<file path="src/rtl/fb_pkg.sv">
// Shared types for the framebuffer write scheduler.
// Latency: n/a (types only).
// Backpressure: n/a.
// Contents: default coordinate/pixel widths, scheduler state enum and the
// write-beat struct used to describe one framebuffer write.
package fb_pkg;

    localparam int FB_COORD_W = 10;
    localparam int FB_PIX_W   = 3;

    typedef logic [FB_COORD_W-1:0] coord_t;
    typedef logic [FB_PIX_W-1:0]   pixel_t;

    typedef enum logic [0:0] {
        S_IDLE  = 1'b0,
        S_CLEAR = 1'b1
    } sched_state_t;

    typedef struct packed {
        coord_t x;
        coord_t y;
        pixel_t pixel;
    } fb_wr_t;

endpackage

</file>
<file path="src/rtl/fb_rr_arbiter.sv">
// Round-robin arbiter: grants the first eligible requester at or above the pointer, wrapping.
// Latency: grant/index combinational from eligible; pointer updates on the next vclk edge.
// Backpressure: none internally; advance_i moves the pointer past the current winner.
// Ports:
//   vclk, srst      clock and synchronous active-high reset (pointer -> 0)
//   eligible_i      per-requester eligibility, already gated by the caller
//   advance_i       1 = the current winner was accepted this cycle
//   grant_o         one-hot winner, 0 when nothing is eligible
//   idx_o           binary index of the winner (pointer value when none)
//   any_o           1 = some requester is eligible
module fb_rr_arbiter #(
    parameter int NREQ = 4,
    localparam int IDX_W = $clog2(NREQ)
) (
    input  logic             vclk,
    input  logic             srst,
    input  logic [NREQ-1:0]  eligible_i,
    input  logic             advance_i,
    output logic [NREQ-1:0]  grant_o,
    output logic [IDX_W-1:0] idx_o,
    output logic             any_o
);

    logic [IDX_W-1:0] ptr_q;
    logic [IDX_W-1:0] ptr_d;

    // Search upward from the pointer; the first hit wins.
    always_comb begin
        int               cand;
        logic [IDX_W-1:0] cand_idx;
        logic             found;
        grant_o  = '0;
        idx_o    = ptr_q;
        found    = 1'b0;
        cand     = 0;
        cand_idx = '0;
        for (int i = 0; i < NREQ; i++) begin
            cand = int'(ptr_q) + i;
            if (cand >= NREQ) begin
                cand = cand - NREQ;
            end
            cand_idx = IDX_W'(cand);
            if (!found && eligible_i[cand_idx]) begin
                found             = 1'b1;
                grant_o[cand_idx] = 1'b1;
                idx_o             = cand_idx;
            end
        end
        any_o = found;
    end

    always_comb begin
        ptr_d = ptr_q;
        if (advance_i) begin
            if (int'(idx_o) == NREQ - 1) begin
                ptr_d = '0;
            end else begin
                ptr_d = IDX_W'(int'(idx_o) + 1);
            end
        end
    end

    always_ff @(posedge vclk) begin
        if (srst) begin
            ptr_q <= '0;
        end else begin
            ptr_q <= ptr_d;
        end
    end

endmodule

</file>
<file path="src/rtl/fb_write_sched.sv">
// Framebuffer write-port scheduler: round-robin sharing among NREQ producers plus a hardware full-screen clear.
// Latency: 1 cycle from accept (valid & ready) to fb_wr_en; clear writes follow 1 cycle after each sweep step.
// Backpressure: req_ready is 0 during a clear, in the clear_start cycle, and (tearfree=1) during active video.
// Ports: vclk/srst (sync active-high); width/height active area; visible/tearfree gating;
//   clear_start/clear_color/clear_busy clear control; req_valid/req_x/req_y/req_pixel/req_ready
//   producer side (packed, requester i at [i*W +: W]); fb_x/fb_y/fb_pixel/fb_wr_en write port;
//   drop pulses when an out-of-range write is discarded.
// Build option: define FB_WRITE_BOUNDS_CHECK_EN to discard accepted writes with x>=width or y>=height;
//   without it every accepted write is forwarded and drop is tied 0.
module fb_write_sched
    import fb_pkg::*;
#(
    parameter int NREQ    = 4,
    parameter int COORD_W = FB_COORD_W,
    parameter int PIX_W   = FB_PIX_W
) (
    input  logic                    vclk,
    input  logic                    srst,
    input  logic [COORD_W-1:0]      width,
    input  logic [COORD_W-1:0]      height,
    input  logic                    visible,
    input  logic                    tearfree,
    input  logic                    clear_start,
    input  logic [PIX_W-1:0]        clear_color,
    output logic                    clear_busy,
    input  logic [NREQ-1:0]         req_valid,
    input  logic [NREQ*COORD_W-1:0] req_x,
    input  logic [NREQ*COORD_W-1:0] req_y,
    input  logic [NREQ*PIX_W-1:0]   req_pixel,
    output logic [NREQ-1:0]         req_ready,
    output logic [COORD_W-1:0]      fb_x,
    output logic [COORD_W-1:0]      fb_y,
    output logic [PIX_W-1:0]        fb_pixel,
    output logic                    fb_wr_en,
    output logic                    drop
);

    localparam int IDX_W = $clog2(NREQ);

    sched_state_t       state_q, state_d;
    logic [COORD_W-1:0] cx_q, cx_d, cy_q, cy_d;
    logic [COORD_W-1:0] w_q, w_d, h_q, h_d;
    logic [PIX_W-1:0]   color_q, color_d;
    logic [COORD_W-1:0] fb_x_q, fb_x_d, fb_y_q, fb_y_d;
    logic [PIX_W-1:0]   fb_pix_q, fb_pix_d;
    logic               wr_en_q, wr_en_d;
    logic               busy_q, busy_d;

    logic [NREQ-1:0]    eligible;
    logic [NREQ-1:0]    grant;
    logic [IDX_W-1:0]   win_idx;
    logic               win_any;
    logic [COORD_W-1:0] win_x, win_y;
    logic [PIX_W-1:0]   win_pix;
    logic               win_oob;

    // Grants only in IDLE and never in a clear_start cycle, so a clear always
    // wins over a same-cycle request.
    assign eligible = req_valid
                    & {NREQ{!tearfree || !visible}}
                    & {NREQ{(state_q == S_IDLE) && !clear_start}};

    fb_rr_arbiter #(.NREQ(NREQ)) u_arb (
        .vclk       (vclk),
        .srst       (srst),
        .eligible_i (eligible),
        .advance_i  (win_any),
        .grant_o    (grant),
        .idx_o      (win_idx),
        .any_o      (win_any)
    );

    assign req_ready = grant;

    assign win_x   = req_x[win_idx*COORD_W +: COORD_W];
    assign win_y   = req_y[win_idx*COORD_W +: COORD_W];
    assign win_pix = req_pixel[win_idx*PIX_W +: PIX_W];

`ifdef FB_WRITE_BOUNDS_CHECK_EN
    assign win_oob = (win_x >= width) || (win_y >= height);
`else
    assign win_oob = 1'b0;
`endif

    always_comb begin
        state_d  = state_q;
        cx_d     = cx_q;
        cy_d     = cy_q;
        w_d      = w_q;
        h_d      = h_q;
        color_d  = color_q;
        fb_x_d   = fb_x_q;
        fb_y_d   = fb_y_q;
        fb_pix_d = fb_pix_q;
        wr_en_d  = 1'b0;
        busy_d   = 1'b0;
        case (state_q)
            S_IDLE: begin
                if (clear_start) begin
                    // Zero-sized area: nothing to sweep, stay idle.
                    if ((width != '0) && (height != '0)) begin
                        state_d = S_CLEAR;
                        w_d     = width;
                        h_d     = height;
                        color_d = clear_color;
                        cx_d    = '0;
                        cy_d    = '0;
                    end
                end else if (win_any && !win_oob) begin
                    fb_x_d   = win_x;
                    fb_y_d   = win_y;
                    fb_pix_d = win_pix;
                    wr_en_d  = 1'b1;
                end
            end
            S_CLEAR: begin
                // busy is registered alongside the write so it brackets exactly the W*H strobes.
                fb_x_d   = cx_q;
                fb_y_d   = cy_q;
                fb_pix_d = color_q;
                wr_en_d  = 1'b1;
                busy_d   = 1'b1;
                if (cx_q == w_q - COORD_W'(1)) begin
                    cx_d = '0;
                    if (cy_q == h_q - COORD_W'(1)) begin
                        state_d = S_IDLE;
                    end else begin
                        cy_d = cy_q + COORD_W'(1);
                    end
                end else begin
                    cx_d = cx_q + COORD_W'(1);
                end
            end
            default: state_d = S_IDLE;
        endcase
    end

    always_ff @(posedge vclk) begin
        if (srst) begin
            state_q  <= S_IDLE;
            cx_q     <= '0;
            cy_q     <= '0;
            w_q      <= '0;
            h_q      <= '0;
            color_q  <= '0;
            fb_x_q   <= '0;
            fb_y_q   <= '0;
            fb_pix_q <= '0;
            wr_en_q  <= 1'b0;
            busy_q   <= 1'b0;
        end else begin
            state_q  <= state_d;
            cx_q     <= cx_d;
            cy_q     <= cy_d;
            w_q      <= w_d;
            h_q      <= h_d;
            color_q  <= color_d;
            fb_x_q   <= fb_x_d;
            fb_y_q   <= fb_y_d;
            fb_pix_q <= fb_pix_d;
            wr_en_q  <= wr_en_d;
            busy_q   <= busy_d;
        end
    end

`ifdef FB_WRITE_BOUNDS_CHECK_EN
    logic drop_q;

    // The request is still consumed (ready was high); only the write is suppressed.
    always_ff @(posedge vclk) begin
        if (srst) begin
            drop_q <= 1'b0;
        end else begin
            drop_q <= (state_q == S_IDLE) && !clear_start && win_any && win_oob;
        end
    end

    assign drop = drop_q;
`else
    assign drop = 1'b0;
`endif

    assign fb_x       = fb_x_q;
    assign fb_y       = fb_y_q;
    assign fb_pixel   = fb_pix_q;
    assign fb_wr_en   = wr_en_q;
    assign clear_busy = busy_q;

endmodule

</file>
<file path="config.mk">
export PLATFORM = ihp-sg13g2
export DESIGN_NAME = fb_write_sched
export DESIGN_NICKNAME = d
export VERILOG_FILES = /design/src/rtl/fb_pkg.sv /design/src/rtl/fb_rr_arbiter.sv /design/src/rtl/fb_write_sched.sv
export SDC_FILE = /design/constraint.sdc
export NUM_CORES = 1
export LEC_CHECK = 0
export BUFFER_PORTS_ARGS = -buffer_cell sg13g2_buf_2
export CAP_MARGIN = 20
export CORE_MARGIN = 25
export CORE_UTILIZATION = 55
export CTS_BUF_LIST = sg13g2_buf_4 sg13g2_buf_8 sg13g2_buf_16
export CTS_CLUSTER_DIAMETER = 40
export DETAILED_ROUTE_END_ITERATION = 10
export PLACE_DENSITY_LB_ADDON = 0.1
export REMOVE_ABC_BUFFERS = 1
export SETUP_SLACK_MARGIN = 0.15
export SLEW_MARGIN = 20
export SYNTH_ARGS = -nofsm -noshare
export SYNTH_HDL_FRONTEND = slang
export SYNTH_SLANG_ARGS = --single-unit
export TNS_END_PERCENT = 10
</file>
<file path="constraint.sdc">
create_clock -name vclk -period 3.75 [get_ports vclk]
set_clock_uncertainty 0.1 [all_clocks]
set_input_delay 0.5625 -clock vclk [delete_from_list [all_inputs] [get_ports vclk]]
set_output_delay 0.5625 -clock vclk [all_outputs]
set_load 0.01 [all_outputs]
</file>
<file path="ihp-sg13g2_excerpts/config.mk">
# Excerpt of ihp-sg13g2/config.mk
# The design's config.mk overrides what is set with ?=.
export DONT_USE_CELLS += \
sg13g2_lgcp_1 \
sg13g2_sighold \
sg13g2_slgcp_1 \
sg13g2_dfrbp_2
export IO_PLACER_V ?= Metal2
export IO_PLACER_H ?= Metal3
export MIN_ROUTING_LAYER    ?= Metal2
export MAX_ROUTING_LAYER    ?= Metal5
</file>
<file path="ihp-sg13g2_excerpts/tech.lef">
# Excerpt of ihp-sg13g2/lef/sg13g2_tech.lef
LAYER Metal1
  TYPE ROUTING ;
  DIRECTION HORIZONTAL ;
  PITCH 0.42 ;
  WIDTH 0.16 ;
END Metal1
LAYER Metal2
  TYPE ROUTING ;
  DIRECTION VERTICAL ;
  PITCH 0.48 ;
  WIDTH 0.20 ;
END Metal2
LAYER Metal3
  TYPE ROUTING ;
  DIRECTION HORIZONTAL ;
  PITCH 0.42 ;
  WIDTH 0.20 ;
END Metal3
LAYER Metal4
  TYPE ROUTING ;
  DIRECTION VERTICAL ;
  PITCH 0.48 ;
  WIDTH 0.20 ;
END Metal4
LAYER Metal5
  TYPE ROUTING ;
  DIRECTION HORIZONTAL ;
  PITCH 0.42 ;
  WIDTH 0.20 ;
END Metal5
# Excerpt of ihp-sg13g2/lef/sg13g2_stdcell.lef
SITE CoreSite
  CLASS CORE ;
  SIZE 0.48 BY 3.78 ;
END CoreSite
</file>
<file path="ihp-sg13g2_excerpts/setRC.tcl">
# Excerpt of ihp-sg13g2/setRC.tcl
# Resistance in kohm and capacitance in pF, per um of wire. Final timing uses extracted values instead.
set_layer_rc -layer Metal2 -resistance 2.53519E-03 -capacitance 1.69121E-04
set_layer_rc -layer Metal3 -resistance 1.54329E-03 -capacitance 1.82832E-04
set_layer_rc -layer Metal4 -resistance 6.31424E-04 -capacitance 1.66454E-04
set_layer_rc -layer Metal5 -resistance 6.84051E-04 -capacitance 8.57431E-05
set_wire_rc -signal -resistance 2.07259E-03 -capacitance 1.73072E-04
set_wire_rc -clock -resistance 2.48603E-03 -capacitance 1.44812E-04
</file>
<file path="ihp-sg13g2_excerpts/cells.lib">
/* Parts of the Liberty data used for synthesis and timing (excerpt, values as in the source). It
   holds, for a selection of cell families, the type with the most instances after synthesis (run
   1). It also covers part of the worst setup path after synthesis (run 1). Delay tables are given
   for some arcs of that path. Of an arc's conditions, only those that set its delay on the path are
   kept. Further tables are examples, with their first few index points only. Everything else is
   left out. */
/* ihp-sg13g2/lib/sg13g2_stdcell_typ_1p20V_25C.lib */
library (sg13g2_stdcell_typ_1p20V_25C) {
  delay_model : table_lookup;
  capacitive_load_unit (1,pf);
  leakage_power_unit : "1pW";
  time_unit : "1ns";
  voltage_unit : "1V";
  nom_temperature : 25;
  nom_voltage : 1.2;
  operating_conditions (sg13g2_stdcell_typ_1p20V_25C) {
    process : 1;
    temperature : 25;
    voltage : 1.2;
  }
  power_lut_template (POWER_7x7ds1) {
    variable_1 : input_transition_time;
    variable_2 : total_output_net_capacitance;
  }
  lu_table_template (TIMING_DELAY_7x7ds1) {
    variable_1 : input_net_transition;
    variable_2 : total_output_net_capacitance;
  }
  power_lut_template (passive_POWER_7x1ds1) {
    variable_1 : input_transition_time;
  }
  cell (sg13g2_a22oi_1) {
    area : 10.8486;
    cell_leakage_power : 138.865;
    pin (Y) {
      direction : "output";
      function : "!((A1*A2)+(B1*B2))";
      timing () {
        related_pin : "B2";
        timing_sense : negative_unate;
        timing_type : combinational;
        when : "(A1 * !A2)";
        cell_fall (TIMING_DELAY_7x7ds1) {
          index_1 ("0.0186, 0.0966, 0.174, 0.3294, 0.6408, 1.263, 2.5074");
          index_2 ("0.001, 0.0234, 0.039, 0.0648, 0.108, 0.18, 0.3");
          values ( \
            "0.0346027, 0.128508, 0.192537, 0.297978, 0.474808, 0.768829, 1.25867", \
            "0.0598503, 0.170419, 0.23514, 0.340913, 0.517417, 0.811947, 1.30177", \
            "0.0741788, 0.206527, 0.275347, 0.382694, 0.559502, 0.853616, 1.34394", \
            "0.0935818, 0.263053, 0.343488, 0.461037, 0.642365, 0.936887, 1.42612", \
            "0.1207, 0.346919, 0.449692, 0.590871, 0.795374, 1.10384, 1.59528", \
            "0.156251, 0.466003, 0.601299, 0.786018, 1.0386, 1.39681, 1.92503", \
            "0.202641, 0.623543, 0.812434, 1.06019, 1.39482, 1.84742, 2.47895" \
          );
        }
      }
    }
    pin (A1) {
      direction : "input";
      capacitance : 0.00310361;
    }
    pin (A2) {
      direction : "input";
      capacitance : 0.00309569;
    }
    pin (B1) {
      direction : "input";
      capacitance : 0.00303787;
    }
    pin (B2) {
      direction : "input";
      capacitance : 0.00301539;
    }
  }
  cell (sg13g2_and2_1) {
    area : 9.072;
    cell_leakage_power : 137.61;
    pin (X) {
      direction : "output";
      function : "(A*B)";
    }
    pin (A) {
      direction : "input";
      capacitance : 0.00254256;
    }
    pin (B) {
      direction : "input";
      capacitance : 0.00253612;
    }
  }
  cell (sg13g2_buf_4) {
    area : 14.5152;
    pin (X) {
      direction : "output";
      function : "A";
      timing () {
        related_pin : "A";
        timing_sense : positive_unate;
        timing_type : combinational;
        cell_rise (TIMING_DELAY_7x7ds1) {
          index_1 ("0.0186, 0.0966, 0.174, 0.3294, 0.6408, 1.263, 2.5074");
          index_2 ("0.001, 0.0936, 0.156, 0.2592, 0.432, 0.72, 1.2");
          values ( \
            "0.0708627, 0.146472, 0.190494, 0.262318, 0.382614, 0.582578, 0.915767", \
            "0.112562, 0.189354, 0.233147, 0.305124, 0.425221, 0.625319, 0.958699", \
            "0.142069, 0.221334, 0.264958, 0.336668, 0.456993, 0.657009, 0.989728", \
            "0.186016, 0.270647, 0.313167, 0.384914, 0.504516, 0.704125, 1.03711", \
            "0.250398, 0.343617, 0.387176, 0.458528, 0.576566, 0.774763, 1.10751", \
            "0.343592, 0.452729, 0.497676, 0.567669, 0.685707, 0.882699, 1.21466", \
            "0.476174, 0.609273, 0.659483, 0.731131, 0.84833, 1.04444, 1.3752" \
          );
        }
      }
    }
    pin (A) {
      direction : "input";
      capacitance : 0.00370215;
    }
  }
  cell (sg13g2_dfrbpq_1) {
    area : 48.9888;
    cell_leakage_power : 510.516;
    pin (Q) {
      direction : "output";
      function : "IQ";
    }
    pin (CLK) {
      direction : "input";
      capacitance : 0.00276968;
      internal_power () {
        rise_power (passive_POWER_7x1ds1) {
          index_1 ("0.0186, 0.0966");
          values ( \
            "0.0110468, 0.0106605" \
          );
        }
      }
    }
    pin (D) {
      direction : "input";
      capacitance : 0.00141962;
    }
    pin (RESET_B) {
      direction : "input";
      capacitance : 0.00508666;
    }
    ff (IQ,IQN) {
      clear : "RESET_B'";
      clocked_on : "CLK";
      next_state : "D";
    }
  }
  cell (sg13g2_mux2_1) {
    area : 18.144;
    cell_leakage_power : 246.339;
    pin (X) {
      direction : "output";
      function : "(!S*A0)+(S*A1)";
      internal_power () {
        related_pin : "S";
        rise_power (POWER_7x7ds1) {
          index_1 ("0.0186, 0.0966, 0.174");
          index_2 ("0.001, 0.0234");
          values ( \
            "0.00907677, 0.00945737", \
            "0.00898543, 0.00934673", \
            "0.00895423, 0.00924473" \
          );
        }
      }
    }
    pin (A0) {
      direction : "input";
      capacitance : 0.00278055;
    }
    pin (A1) {
      direction : "input";
      capacitance : 0.00288461;
    }
    pin (S) {
      direction : "input";
      capacitance : 0.00505031;
    }
  }
  cell (sg13g2_o21ai_1) {
    area : 9.072;
    cell_leakage_power : 126.64;
    pin (Y) {
      direction : "output";
      function : "!((A1+A2)*B1)";
    }
    pin (A1) {
      direction : "input";
      capacitance : 0.00337155;
    }
    pin (A2) {
      direction : "input";
      capacitance : 0.0033406;
    }
    pin (B1) {
      direction : "input";
      capacitance : 0.00320963;
    }
  }
}
</file>
Word level (Yosys, flattened, before mapping):

Cells that the tools add are included.

* flip-flop bits (word level): 71
* input port bits: 124
* memories: 0
* bits in latches: 0
* output and inout port bits: 30
* ROM bits: 0
* memory bits (writable): 0
* word-level logic and storage cells: 136

* reduce and logical (&&, ||, !) cells: 22
* equal/unequal tests: 9
* add/sub/neg operators: 12
* divide/modulo/power cells: 0
* $mul: 2
* shift-type cells: 3
* $lt $le $gt $ge: 12
* mux-type cells: 58
* bitwise operators: 6

Operators by type and width (number)
* $mux 10: 9
* $pmux 10 s2: 4
* $shiftx 40x7->10: 2
* $add 10x1->10 const B: 2
* $eq 10x10->1: 2
* $reduce_bool 10->1: 2
* $sub 10x1->10 const B: 2
* $mux 1: 19
* $mux 2: 9
* $mux 4: 4
* $lt 2x3->1 const B: 4
* $or 4x4->4: 3
* $shiftx 12x5->3: 1
* $ge 3x3->1 const B: 3
* $logic_and 1x1->1: 9
* $and 4x4->4: 2
* $bmux 1 s2: 4
* $demux 1 s2: 4
* $ge 2x1->1 const B: 4
* $ne 2x2->1 const B: 4
* $sub 2x1->2 const B: 4
* $add 2x2->3 const B: 2
* $logic_not 1->1: 6
* $mux 3: 2
* 14 further kinds: 17

Depth between registers and ports, before layout:

Gate-level depths: netlist (run 1).

* depth after elaboration: 21
* mapped depth: 11
* depth with buffers taken out: 8

Modules after synthesis:

From an unflattened synthesis (run 1), not the netlist that was laid out.

* cells, all modules: 601
* area, all modules: 9438.3 sq um

By module, submodules not included
* fb_write_sched: cells an instance 540, sequential area each 3380.2 sq um, area each 8787.0 sq um, times used 1
* fb_rr_arbiter: cells an instance 61, sequential area each 98.0 sq um, area each 651.3 sq um, times used 1

Worst setup path after synthesis (run 1):

Ideal clock, no wire load.

* path kind: input port to output port
* from: in clear_start
* to: out req_ready[2]
* stages on the path: 9
* buffers on the path: 1
* required time: 3087 ps
* setup slack: 1850 ps
* data arrival time: 1237 ps
* cell sequence: nor2_1 and2_1 buf_4 nand3_1 nand2_1 a22oi_1 a21o_1 nand2b_1 inv_1

* word-level cells in the longest chain between the ends: 15
* elaborated cells on any way between the ends: 27
* those cells by class: mux: 15; bitwise: 4; reduce/logical: 8

RTL lines
* from (decl): line fb_write_sched.sv:23 `input logic clear_start,`
* $logic_not 1->1 (*): line fb_write_sched.sv:61 `& {NREQ{(state_q == S_IDLE) && !clear_start}};`
* $logic_and 1x1->1 (*): line fb_write_sched.sv:61
* $and 4x4->4 (*): line fb_write_sched.sv:61
* $bmux 1 s2: line fb_rr_arbiter.sv:43 `if (!found && eligible_i[cand_idx]) begin`
* $mux 1 (not written as such): line fb_rr_arbiter.sv:43
* $mux 1: line fb_rr_arbiter.sv:43
* $logic_not 1->1: line fb_rr_arbiter.sv:43
* $logic_and 1x1->1: line fb_rr_arbiter.sv:43
* $mux 1: line fb_rr_arbiter.sv:43
* $logic_not 1->1: line fb_rr_arbiter.sv:43
* $logic_and 1x1->1: line fb_rr_arbiter.sv:43
* $mux 1: line fb_rr_arbiter.sv:43
* $logic_not 1->1: line fb_rr_arbiter.sv:43
* $logic_and 1x1->1: line fb_rr_arbiter.sv:43
* $mux 4 (*): line fb_rr_arbiter.sv:43
* to (decl): line fb_write_sched.sv:30 `output logic [NREQ-1:0] req_ready,`

Mark *: on every way between the ends. The rest lies on a longest branch, timed or not. The select of a mux whose other input is x is not followed.

Worst setup path in the final report (run 1):

* from: in clear_start
* to: out req_ready[0]

Same word-level chain as after synthesis.

Cells and area after synthesis (run 1), for the excerpt's cell types:

Cells by type
* dfrbpq_1: number 71, area of all instances 3478.2 sq um
* mux2_1: number 71, area of all instances 1288.2 sq um
* a22oi_1: number 56, area of all instances 607.5 sq um
* o21ai_1: number 47, area of all instances 426.4 sq um
* and2_1: number 38, area of all instances 344.7 sq um
* buf_4: number 7, area of all instances 101.6 sq um
* types not in the excerpt (34): number 286, area of all instances 2767.0 sq um
* all cells: number 576, area of all instances 9013.6 sq um

Cell delays on the worst setup path before layout (run 1):

Ideal clock, no wire load.

* path kind: input port to output port
* arrival at the input port: 0.5625 ns

Arcs
* nor2_1: timing arc B->Y, edges fall->rise, input slew 0.0000 ns, load 0.0088 pF, arc delay 0.0749 ns
* and2_1: timing arc A->X, edges rise->rise, input slew 0.0917 ns, load 0.0039 pF, arc delay 0.1054 ns
* buf_4: timing arc A->X, edges rise->rise, input slew 0.0320 ns, load 0.0279 pF, arc delay 0.1001 ns
* nand3_1: timing arc C->Y, edges rise->fall, input slew 0.0452 ns, load 0.0053 pF, arc delay 0.0924 ns
* nand2_1: timing arc B->Y, edges fall->rise, input slew 0.0819 ns, load 0.0031 pF, arc delay 0.0546 ns
* a22oi_1: timing arc B2->Y, edges rise->fall, input slew 0.0388 ns, load 0.0026 pF, arc delay 0.0480 ns
* a21o_1: timing arc B1->X, edges fall->fall, input slew 0.0445 ns, load 0.0029 pF, arc delay 0.1064 ns
* nand2b_1: timing arc B->Y, edges fall->rise, input slew 0.0278 ns, load 0.0059 pF, arc delay 0.0438 ns
* inv_1: timing arc A->Y, edges rise->fall, input slew 0.0399 ns, load 0.0100 pF, arc delay 0.0491 ns

* data arrival time: 1.2372 ns
* required time: 3.0875 ns
* setup slack: 1.8503 ns

==> results of run 1 <==
sequential cells by signal, summed over array words and instances, names as in the netlist:
signal       flops
state_q          1
fb_x            10
w_q             10
color_q          3
h_q             10
fb_pixel         3
fb_wr_en         1
cy_q            10
u_arb.ptr_q      2
cx_q            10
clear_busy       1
fb_y            10
cells by family (layout without fill, tap and decap cells):
logic type                count (synthesis)  after routing
and+or+nand+nor                         211            211
AOI/OAI and AO/OA                       126            126
other                                     2             72
buffers and inverters                    76            245
xor gates and xnor gates                 17             17
muxes                                    73             73
DFF                                      71             71
routing by layer:
layer / vias to the layer above / part of all wire / global-route usage
Metal1: 2490 / - / -
Metal2: 2159 / 0.59 / 0.2629
Metal3: 171 / 0.37 / 0.1218
Metal4: 0 / 0.040 / 0.002302
Metal5: - / 0 / 0
layout make-up:
type                    count  area [um^2]
multi-input cells         427         4841
inverters                  22        121.6
fillers                   748         4405
tie cells                  72        522.5
flip-flops and latches     71         3478
repair buffers            197         1709
clock inverters             9        48.99
clock buffers              17        740.3
power by group through the flow:
stage	sequential (mW)	clock [mW]	combinational, mW
floorplan	1.11	0	0.196
global placement	1.10	0	0.289
detailed placement	1.10	0	0.301
CTS	1.09	0.939	0.304
global route	1.09	0.980	0.333
finish	1.09	0.927	0.306
worst register-to-register path, stage by stage, from the launching register on:
cell and delay [ns]:
dfrbpq_1 0.18, nor2_1 0.16, and2_1 0.23, o21ai_1 0.08, a22oi_1 0.34, buf_2 0.22
buf_2 0.16, buf_1 0.24, mux2_1 0.22, a22oi_1 0.10, o21ai_1 0.06
final timing paths:
check / start / end / slack, ns / depth (start not counted)
max reg2reg: state_q$_SDFF_PP0_ / fb_x[4]$_SDFFE_PP0P_ / 1.55 / 10
min reg2reg: u_arb.ptr_q[0]$_SDFFE_PP0P_ / u_arb.ptr_q[0]$_SDFFE_PP0P_ / 0.23 / 2
min: srst / u_arb.ptr_q[1]$_SDFFE_PP0P_ / 0.15 / 2
max: clear_start / req_ready[0] / 1.44 / 9
placed cells by master, fill, tap and decap left out, types with 5 or more instances in the layout:
master / n
buf_2: 154
mux2_1: 71
dfrbpq_1: 71
tiehi: 71
a22oi_1: 56
o21ai_1: 47
buf_1: 43
and2_1: 38
nand2_1: 35
nor2b_1: 34
inv_1: 30
nor2_1: 28
nand3_1: 21
buf_16: 16
a21oi_1: 14
xnor2_1: 11
nor3_1: 9
nand2b_1: 7
nor4_1: 7
xor2_1: 6
a221oi_1: 5
per-stage QoR:
stage / instance area (um^2) / power (mW)
floorplan: 8963 / 1.302
global placement: 10670 / 1.391
detailed placement: 10670 / 1.404
CTS: 11460 / 2.336
global route: 11460 / 2.408
finish: 11460 / 2.326
==> metrics.md, run 1 <==
| Metric | Value |
|---|---|
| CP Capture Type | `primary output` |
| Clock buffer count from CTS | `17` |
| Setup_tns | `0 ns` |
| Port buffer count | `152` |
| Largest net degree at the start of global routing | `17` |
| RSZ-0062 raised after global routing | `false` |
| Post-synthesis mux area share | `0.1494` |
| Final setup fails | `0` |
| Crit-path max FO | `8` |
| H-tree levels | `4` |
| Seq pwr share | `0.470` |
| Router iterations before antenna repair | `5` |
| CTS tree | `done` |
| Synthesized area per cell | `15.65 um^2` |
| Grt total ovfl | `0` |
| Required time worst endpoint | `3.09 ns` |
| DRT Wirelength | `22020 um` |
| Vias in the first global route | `4745` |
| Die area | `31690 um^2` |
| Final worst setup slack | `between 1 and 1.5 ns` |
| CP max stage cell | `nand3_1` |
| NetSw | `0.4357 mW` |
| Synth Flop Type | `dfrbpq_1` |
| First-pass GRT wire length | `32840 um` |
| Dpl hpwl | `17990 um` |
| Antenna violations before repair | `0` |
| Layout Cells excl Fill | `815` |
| CP Cell Sequence | `buf_2, nor2_1, nand3_1, nand2b_1, a22oi_1, inv_1, a22oi_1, nor2_1, buf_2` |
| Combinational power share | `0.132` |
| Core Footprint | `15870 um^2` |
| Max Fclk | `around 0.43 GHz` |
| Combinational family with the most area after synthesis | `simple AND/OR/NAND/NOR gates` |
| Sw Ratio | `0.1873` |
| Relative slew slack | `0.8343` |
| Placed cell count | `between 700 and 800` |
| Total number of vias | `4820` |
| Failing checks | `fanout limit` |
| Post-synth top area share | `0.3859` |
| Metal4 Routed Length | `881 um` |
| Final nets | `~930` |
| Final core occ | `0.7224` |
| Post-synth top cells | `dfrbpq_1 (71), mux2_1 (71), a22oi_1 (56)` |
| Pleak | `350.0 nW` |
| Clk pin slew, worst setup/hold paths | `roughly 0.040 ns` |
| DR WL/cell | `approximately 27 um` |
| Clock power frac | `0.399` |
| Routability cong. | `between 0.5 and 0.6` |
| Area delta synth->final | `27.13%` |
| Share of the cycle needed by the critical path after routing | `0.6172` |
| CP arrival | `approximately 1.7 ns` |
| Average vias per placed instance | `5.914` |
| HP Class | `in -> reg` |
| # Taps | `0` |
| Synthesized cell area | `9016 um^2` |
| Gate Count Post-Synth | `around 580` |
| Starting Density | `0.5682` |
| Simple-Gate Fraction of Synth Area | `0.2172` |
| Post-route ant nets | `0` |
| DR WL Metal3 | `8200 um` |
| # diodes | `0` |
| Synth area leaders | `dfrbpq_1 (39%), mux2_1 (14%), a22oi_1 (6.7%)` |
| Final hold slack | `0.1464 ns` |
| WS Path Type | `in -> out` |
| Post-CTS Resized | `0` |
| Die Ht | `approximately 180 um` |
| FP Rows | `33` |
| Max Cap Viol | `0` |
| Status | `complete, but fails checks` |
| Ports | `154` |
| Final worst path period need | `2.314 ns` |
| Drt initial violations | `roughly 340` |
| Post-CTS Repair Setup Buffers | `0` |
| Internal | `about 1.9 mW` |
| Total Routing Usage GR | `0.09249` |
| Worst slew pin tran | `a little over 0.4 ns` |
| Fraction of layout cells with a size suffix above 1 | `0.2245` |
| Hold Buf Count CTS | `0` |
| Root Driver | `buf_4` |
| Slew Viols, Final | `0` |
| Die X | `~180 um` |
| Cell taking the most area after synthesis | `dfrbpq_1` |
| Pwr dens | `between 200 and 250 nW/um^2` |
| Startpoint Class | `input pin` |
| Fin. Hold Viols | `0` |
| Yosys warning count | `1` |
| Compound-gate portion of the synthesized area | `0.1429` |
| XOR/XNOR Fraction of Synth Area | `0.02738` |
| Max incr delay on CP | `approximately 0.31 ns` |
| Number of library cell types mapped by synthesis | `40` |
| FF+latch count, synth | `71` |
| Max-fanout violation count | `1` |
| Clock Sinks | `71` |
| DRC viols | `0` |
| Worst vdd ir | `2.258 mV` |
| Bufs and invs on worst path | `3` |
| Sequential area share after synthesis | `0.3859` |
| Crit-path leading delay family | `simple AND/OR/NAND/NOR gates` |
| Clk buf depth | `2` |
| Setup WS pre-CTS | `1.121 ns` |
| Clock Latency Late Sink | `0.45 ns` |
| Metal2 WL | `12940 um` |
(Power assumes the default switching activity.)
==> run 2, diff against run 1 <==
Clock period 3.75 ns to 2.2 ns, I/O delays scaled along.
==> run 2 against run 1 <==
Effect of this change: the run still ends with fanout limit unresolved; critical path type is now reg -> out; final area is 0.59% higher; sequential power is 71% higher; register-to-register slack worse by 1.2 ns; total power is 70% higher; via count is 0.12% higher; die area stayed put.
==> metrics.md, run 2 (synthesized netlist as in run 1, its figures left out) <==
| Metric | Value |
|---|---|
| Status | `complete, but fails checks (unchanged)` |
| Failing checks | `fanout limit (unchanged)` |
| Max-fanout violation count | `1 (unchanged)` |
| Routability cong. | `0.5954 (was 0.5963)` |
| Final worst setup slack | `0.2511 ns (was 1.436 ns)` |
| Dpl hpwl | `17730 um (was 17990 um)` |
| Setup WS pre-CTS | `0.1565 ns (was 1.121 ns)` |
| HP Class | `in -> reg (unchanged)` |
| Hold Path Stages | `3 (was 2)` |
| Max Cap Viol | `0 (unchanged)` |
| Share of the cycle needed by the critical path after routing | `0.8859` |
| CP max stage cell | `dfrbpq_1 (was nand3_1)` |
| Clk pin slew, worst setup/hold paths | `0.04 ns (about the same)` |
| Worst slew pin tran | `0.3277 ns (was 0.4154 ns)` |
| R2r worst-path depth | `11 (was 10)` |
| Most frequent cells in the layout | `buf_2 (156), mux2_1 (71), dfrbpq_1 (71), tiehi (71), a22oi_1 (56) (was buf_2 (154), mux2_1 (71), dfrbpq_1 (71), tiehi (71), a22oi_1 (56))` |
| Fill count | `763 (was 748)` |
| Crit-path max FO | `8 (unchanged)` |
| Fin. Hold Viols | `0 (unchanged)` |
| Relative slew slack | `0.8693 (was 0.8343)` |
| Design Power | `3.963 mW (was 2.326 mW)` |
| First-pass GRT wire length | `32600 um (was 32840 um)` |
| Core Footprint | `15870 um^2 (unchanged)` |
| Ports | `154 (unchanged)` |
| Post-route ant nets | `0 (unchanged)` |
| Die X | `178.0 um (unchanged)` |
| # Taps | `0 (unchanged)` |
| Pleak | `348.1 nW (was 350.0 nW)` |
| DR WL/cell | `26.30 um (was 27.01 um)` |
| DRC viols | `0 (unchanged)` |
| DRT Wirelength | `21640 um (was 22020 um)` |
| Die Ht | `178.0 um (unchanged)` |
| Layout Cells excl Fill | `823 (was 815)` |
| Most common cell after layout, fill and taps aside | `buf_2 (unchanged)` |
| Clock buffer count from CTS | `17 (unchanged)` |
| CP arrival | `1.52 ns (was 1.65 ns)` |
| Router iterations before antenna repair | `4 (was 5)` |
| RSZ-0062 raised after global routing | `true (was false)` |
| H-tree levels | `4 (unchanged)` |
| Drt initial violations | `291 (was 335)` |
| Setup_tns | `0 ns (unchanged)` |
| Max Fclk | `slightly above 0.5 GHz` |
| Max incr delay on CP | `0.24 ns (was 0.31 ns)` |
| FP Rows | `33 (unchanged)` |
| Slew Viols, Final | `0 (unchanged)` |
| Final nets | `940 (was 932)` |
| Die area | `31690 um^2 (unchanged)` |
| Crit-path leading delay family | `simple AND/OR/NAND/NOR gates (unchanged)` |
| Startpoint Class | `flip-flop (was input pin)` |
| Hold Buf Count CTS | `0 (unchanged)` |
| Clk buf depth | `2 (unchanged)` |
| Bufs and invs on worst path | `2 (was 3)` |
| Total number of vias | `4826 (was 4820)` |
| Port buffer count | `152 (unchanged)` |
| Final setup fails | `0 (unchanged)` |
| Clock Latency Late Sink | `0.46 ns (was 0.45 ns)` |
| Starting Density | `0.5682 (unchanged)` |
| CP Cell Sequence | `nor2_2, and2_2, nand3_1, nand2_1, a22oi_1, a21o_1, nand2b_1, inv_1, buf_2 (was buf_2, nor2_1, nand3_1, nand2b_1, a22oi_1, inv_1, a22oi_1, nor2_1, buf_2)` |
| Fraction of layout cells with a size suffix above 1 | `0.2272 (was 0.2245)` |
| Worst vdd ir | `6.680 mV (was 2.258 mV)` |
| Final hold slack | `0.04175 ns (was 0.1464 ns)` |
| Required time worst endpoint | `1.77 ns (was 3.09 ns)` |
| Antenna violations before repair | `0 (unchanged)` |
| CP Capture Type | `primary output (unchanged)` |
| Pwr dens | `343.8 nW/um^2 (was 202.9 nW/um^2)` |
| Root Driver | `buf_4 (unchanged)` |
| Vias in the first global route | `4750 (was 4745)` |
| Clock Sinks | `71 (unchanged)` |
| WS Path Type | `reg -> out (was in -> out)` |
| Placed cell count | `795 (was 789)` |
| CTS tree | `done (unchanged)` |
| # diodes | `0 (unchanged)` |
| Total Routing Usage GR | `0.09154 (was 0.09249)` |
| Average vias per placed instance | `5.864 (was 5.914)` |
| WP depth | `9 (unchanged)` |
| Area delta synth->final | `27.87% (was 27.13%)` |
| Final worst path period need | `1.949 ns` |
| Grt total ovfl | `0 (unchanged)` |
| Largest net degree at the start of global routing | `17 (unchanged)` |
-- run 2: through the flow --
stage,util,cell area [um^2]
floorplan,-,8963
global placement,0.6755,10720
detailed placement,0.6755,10720
CTS,0.7253,11510
global route,0.7266,11530
finish,0.7266,11530
-- run 2: where the power goes --
group / switching [mW] / internal (mW) / total (mW)
Sequential: 0.0324 / 1.83 / 1.86
Combinational: 0.247 / 0.276 / 0.523
Clock: 0.457 / 1.12 / 1.58
-- run 2: final timing paths --
path | slack (ns) | endpoint | from
worst max-delay path | 0.25 | req_ready[2] | state_q$_SDFF_PP0_
worst min-delay path | 0.04 | w_q[9]$_SDFFE_PP0P_ | width[9]
worst max register to register | 0.31 | cx_q[9]$_SDFFE_PP0P_ | w_q[1]$_SDFFE_PP0P_
worst min register to register | 0.23 | u_arb.ptr_q[0]$_SDFFE_PP0P_ | u_arb.ptr_q[0]$_SDFFE_PP0P_
-- run 2: final cells by class --
| class | count | area (um^2) | share of cell area |
|---|---|---|---|
| Clock inverter | 9 | 48.99 | 0.004249 |
| Sequential cell | 71 | 3478 | 0.3017 |
| Inverter | 22 | 121.6 | 0.01054 |
| Clock buffer | 17 | 740.3 | 0.06421 |
| Timing Repair Buffer | 205 | 1771 | 0.1536 |
| Multi-Input combinational cell | 427 | 4846 | 0.4204 |
| Tie cell | 72 | 522.5 | 0.04533 |
-- run 2: tightest hold or removal path: stages --
cell and delay [ns]:
buf_2 0.06, mux2_1 0.11, and2_1 0.07
-- run 2: repair_timing --
item                       in CTS  in global routing
setup buffers                   0                  2
pin swaps                       0                  1
setup endpoints to repair       2                  9
resized for setup               1                  2
-- run 2: per-layer routing --
metal | wire, um | part of all wire | global-route usage
Metal2 | 12580 | 0.58 | 0.2590
Metal5 | 0 | 0 | 0
Metal3 | 8193 | 0.38 | 0.1213
Metal4 | 874 | 0.040 | 0.002590
==> run 3, diff against run 2 <==
Clock period 2.2 ns to 1.95 ns, I/O delays scaled along.
==> run 3 against run 2 <==
Effect of this change: the flow still finishes with violations (fanout limit); register-to-register slack worse by 0.17 ns; combinational power is 17% higher; via count is 0.23% higher.
==> metrics.md, run 3 (synthesized netlist as in run 1, its figures left out) <==
| Metric | Value |
|---|---|
| Status | `complete, but fails checks (unchanged)` |
| Failing checks | `fanout limit (unchanged)` |
| First-pass GRT wire length | `32710 um (was 32600 um)` |
| Final worst path period need | `1.830 ns` |
| CP Capture Type | `primary output (unchanged)` |
| Grt total ovfl | `0 (unchanged)` |
| Max Fclk | `~0.55 GHz` |
| RSZ-0062 raised after global routing | `true (unchanged)` |
| Final nets | `963 (was 940)` |
| Dpl hpwl | `17430 um (was 17730 um)` |
| Startpoint Class | `flip-flop (unchanged)` |
| Setup WS pre-CTS | `0.01829 ns (was 0.1565 ns)` |
| Final core occ | `0.7465 (was 0.7266)` |
| Largest net degree at the start of global routing | `17 (unchanged)` |
| HP Class | `in -> reg (unchanged)` |
| Clk pin slew, worst setup/hold paths | `0.04 ns (about the same)` |
| Total area of sequential cells | `3480 um^2 (was 3478 um^2)` |
| Crit-path leading delay family | `simple AND/OR/NAND/NOR gates (unchanged)` |
| Fin. Hold Viols | `0 (unchanged)` |
| Max-fanout violation count | `1 (unchanged)` |
| Multi-input combinational cell area | `4846 um^2 (unchanged)` |
| Vias in the first global route | `4799 (was 4750)` |
| Crit-path max FO | `5 (was 8)` |
| Die X | `178.0 um (unchanged)` |
| Metal4 Routed Length | `616 um (was 874 um)` |
| Core Footprint | `15870 um^2 (unchanged)` |
| Die area | `31690 um^2 (unchanged)` |
| Relative slew slack | `0.8689 (was 0.8693)` |
| Area delta synth->final | `31.37% (was 27.87%)` |
| Most frequent cells in the layout | `buf_2 (160), mux2_1 (71), tiehi (71), dfrbpq_1 (70), a22oi_1 (56) (was buf_2 (156), mux2_1 (71), dfrbpq_1 (71), tiehi (71), a22oi_1 (56))` |
| NetSw | `0.8305 mW (was 0.7366 mW)` |
| Worst slew pin tran | `0.3288 ns (was 0.3277 ns)` |
| Routability cong. | `0.5995 (was 0.5954)` |
| H-tree levels | `4 (unchanged)` |
| Pwr dens | `379.1 nW/um^2 (was 343.8 nW/um^2)` |
| Internal | `3.659 mW (was 3.226 mW)` |
| Fill count | `712 (was 763)` |
| # Taps | `0 (unchanged)` |
| Average vias per placed instance | `5.717 (was 5.864)` |
| Seq pwr share | `0.468 (was 0.470)` |
| Max Cap Viol | `0 (unchanged)` |
| Total Routing Usage GR | `0.09113 (was 0.09154)` |
| WS Path Type | `reg -> out (unchanged)` |
| Bufs and invs on worst path | `3 (was 2)` |
| Worst vdd ir | `6.656 mV (was 6.680 mV)` |
| Slew Viols, Final | `0 (unchanged)` |
| DR WL Metal3 | `8228 um (was 8193 um)` |
| Clk buf depth | `2 (unchanged)` |
| CP Cell Sequence | `nor2_2, nand3_1, buf_2, a22oi_1, inv_1, a22oi_1, nor2_1, buf_2 (was nor2_2, and2_2, nand3_1, nand2_1, a22oi_1, a21o_1, nand2b_1, inv_1, buf_2)` |
| Clock Latency Late Sink | `0.46 ns (about the same)` |
| Clock buffer count from CTS | `17 (unchanged)` |
| Final worst setup slack | `0.1201 ns (was 0.2511 ns)` |
| Port buffer count | `152 (unchanged)` |
| FP Rows | `33 (unchanged)` |
| Share of the cycle needed by the critical path after routing | `0.9384` |
| Antenna violations before repair | `0 (unchanged)` |
| Metal2 WL | `12870 um (was 12580 um)` |
| Clock power frac | `0.396 (was 0.398)` |
| Sw Ratio | `0.1850 (was 0.1859)` |
| DRT Wirelength | `21730 um (was 21640 um)` |
| Post-route ant nets | `0 (unchanged)` |
| Final setup fails | `0 (unchanged)` |
| CTS tree | `done (unchanged)` |
| Pleak | `339.9 nW (was 348.1 nW)` |
| Ports | `154 (unchanged)` |
| Total number of vias | `4837 (was 4826)` |
| Root Driver | `buf_4 (unchanged)` |
| CP arrival | `1.44 ns (was 1.52 ns)` |
| DR WL/cell | `25.68 um (was 26.30 um)` |
| Router iterations before antenna repair | `4 (unchanged)` |
| Setup_tns | `0 ns (unchanged)` |
| Starting Density | `0.5682 (unchanged)` |
| Most common cell after layout, fill and taps aside | `buf_2 (unchanged)` |
| DRC viols | `0 (unchanged)` |
| Combinational power share | `0.137 (was 0.132)` |
| Drt initial violations | `254 (was 291)` |
| Die Ht | `178.0 um (unchanged)` |
| Clock Sinks | `71 (unchanged)` |
| Fraction of layout cells with a size suffix above 1 | `0.2317 (was 0.2272)` |
| # diodes | `0 (unchanged)` |
| Required time worst endpoint | `1.56 ns (was 1.77 ns)` |
| Max incr delay on CP | `0.19 ns (was 0.24 ns)` |
| CP max stage cell | `dfrbpq_2 (was dfrbpq_1)` |
## run 3: cell types whose count changed in the layout (fill, tap and decap cells not counted), sizes merged
cell and change:
buf +11, dlygate4sd3 +12
## run 3: worst paths after layout
path / from / end / slack, ns / cells past startpoint
setup / recovery: state_q$_SDFF_PP0_ / req_ready[0] / 0.12 / 8
hold / removal: height[2] / h_q[2]$_SDFFE_PP0P_ / 0.009 / 3
setup reg to reg: w_q[3]$_SDFFE_PP0P_ / cy_q[6]$_SDFFE_PP0P_ / 0.14 / 10
hold reg to reg: u_arb.ptr_q[0]$_SDFFE_PP0P_ / u_arb.ptr_q[0]$_SDFFE_PP0P_ / 0.23 / 2
## run 3: final cells by class
cell class	count	area share
Multi-Input combinational cell	427	0.4092
Inverter	22	0.01026
Sequential cell	71	0.2938
Clock inverter	9	0.004136
Timing Repair Buffer	228	0.1760
Clock buffer	17	0.06250
Tie cell	72	0.04412
## run 3: worst reg2reg max path, stage by stage (launching register included)
cell	delay (ns)
dfrbpq_1	0.21
or4_1	0.28
buf_1	0.12
or4_1	0.20
a21o_1	0.12
nand3_1	0.04
and3_2	0.20
and2_2	0.17
buf_8	0.10
nand3b_1	0.09
nand3_1	0.06
## run 3: metrics by stage
step / hold WS (ns) / instances / total power, mW / cell area (um^2)
2_1_floorplan: 0.1950 / 592 / 2.503 / 8963
3_3_place_gp: 0.2176 / 798 / 2.683 / 10770
3_5_place_dp: 0.2156 / 798 / 2.701 / 10770
4_1_cts: 0.001548 / 835 / 4.500 / 11710
5_1_grt: 0.0003508 / 846 / 4.647 / 11840
6_report: 0.009351 / 846 / 4.490 / 11840
## run 3: metal layers
layer   global-route usage  part of all wire  vias to the layer above
Metal2              0.2577              0.59                     2148
Metal4           0.0007195             0.028                        4
Metal1                   -                 -                     2556
Metal5                   0           0.00041                        -
Metal3              0.1223              0.38                      129
## run 3: power groups by stage
stage | sequential (mW) | clock, mW | combinational (mW)
6_report | 2.10 | 1.78 | 0.614
5_1_grt | 2.11 | 1.87 | 0.667
4_1_cts | 2.10 | 1.80 | 0.596
3_5_place_dp | 2.12 | 0 | 0.580
3_3_place_gp | 2.12 | 0 | 0.565
2_1_floorplan | 2.13 | 0 | 0.376
## run 3: repair_timing
action	4_1_cts	5_1_grt
hold endpoints to repair	7	5
setup buffers	4	6
hold buffers	7	5
pin swaps	5	5
setup endpoints to repair	9	30
resized for setup	2	4
gates cloned	0	0
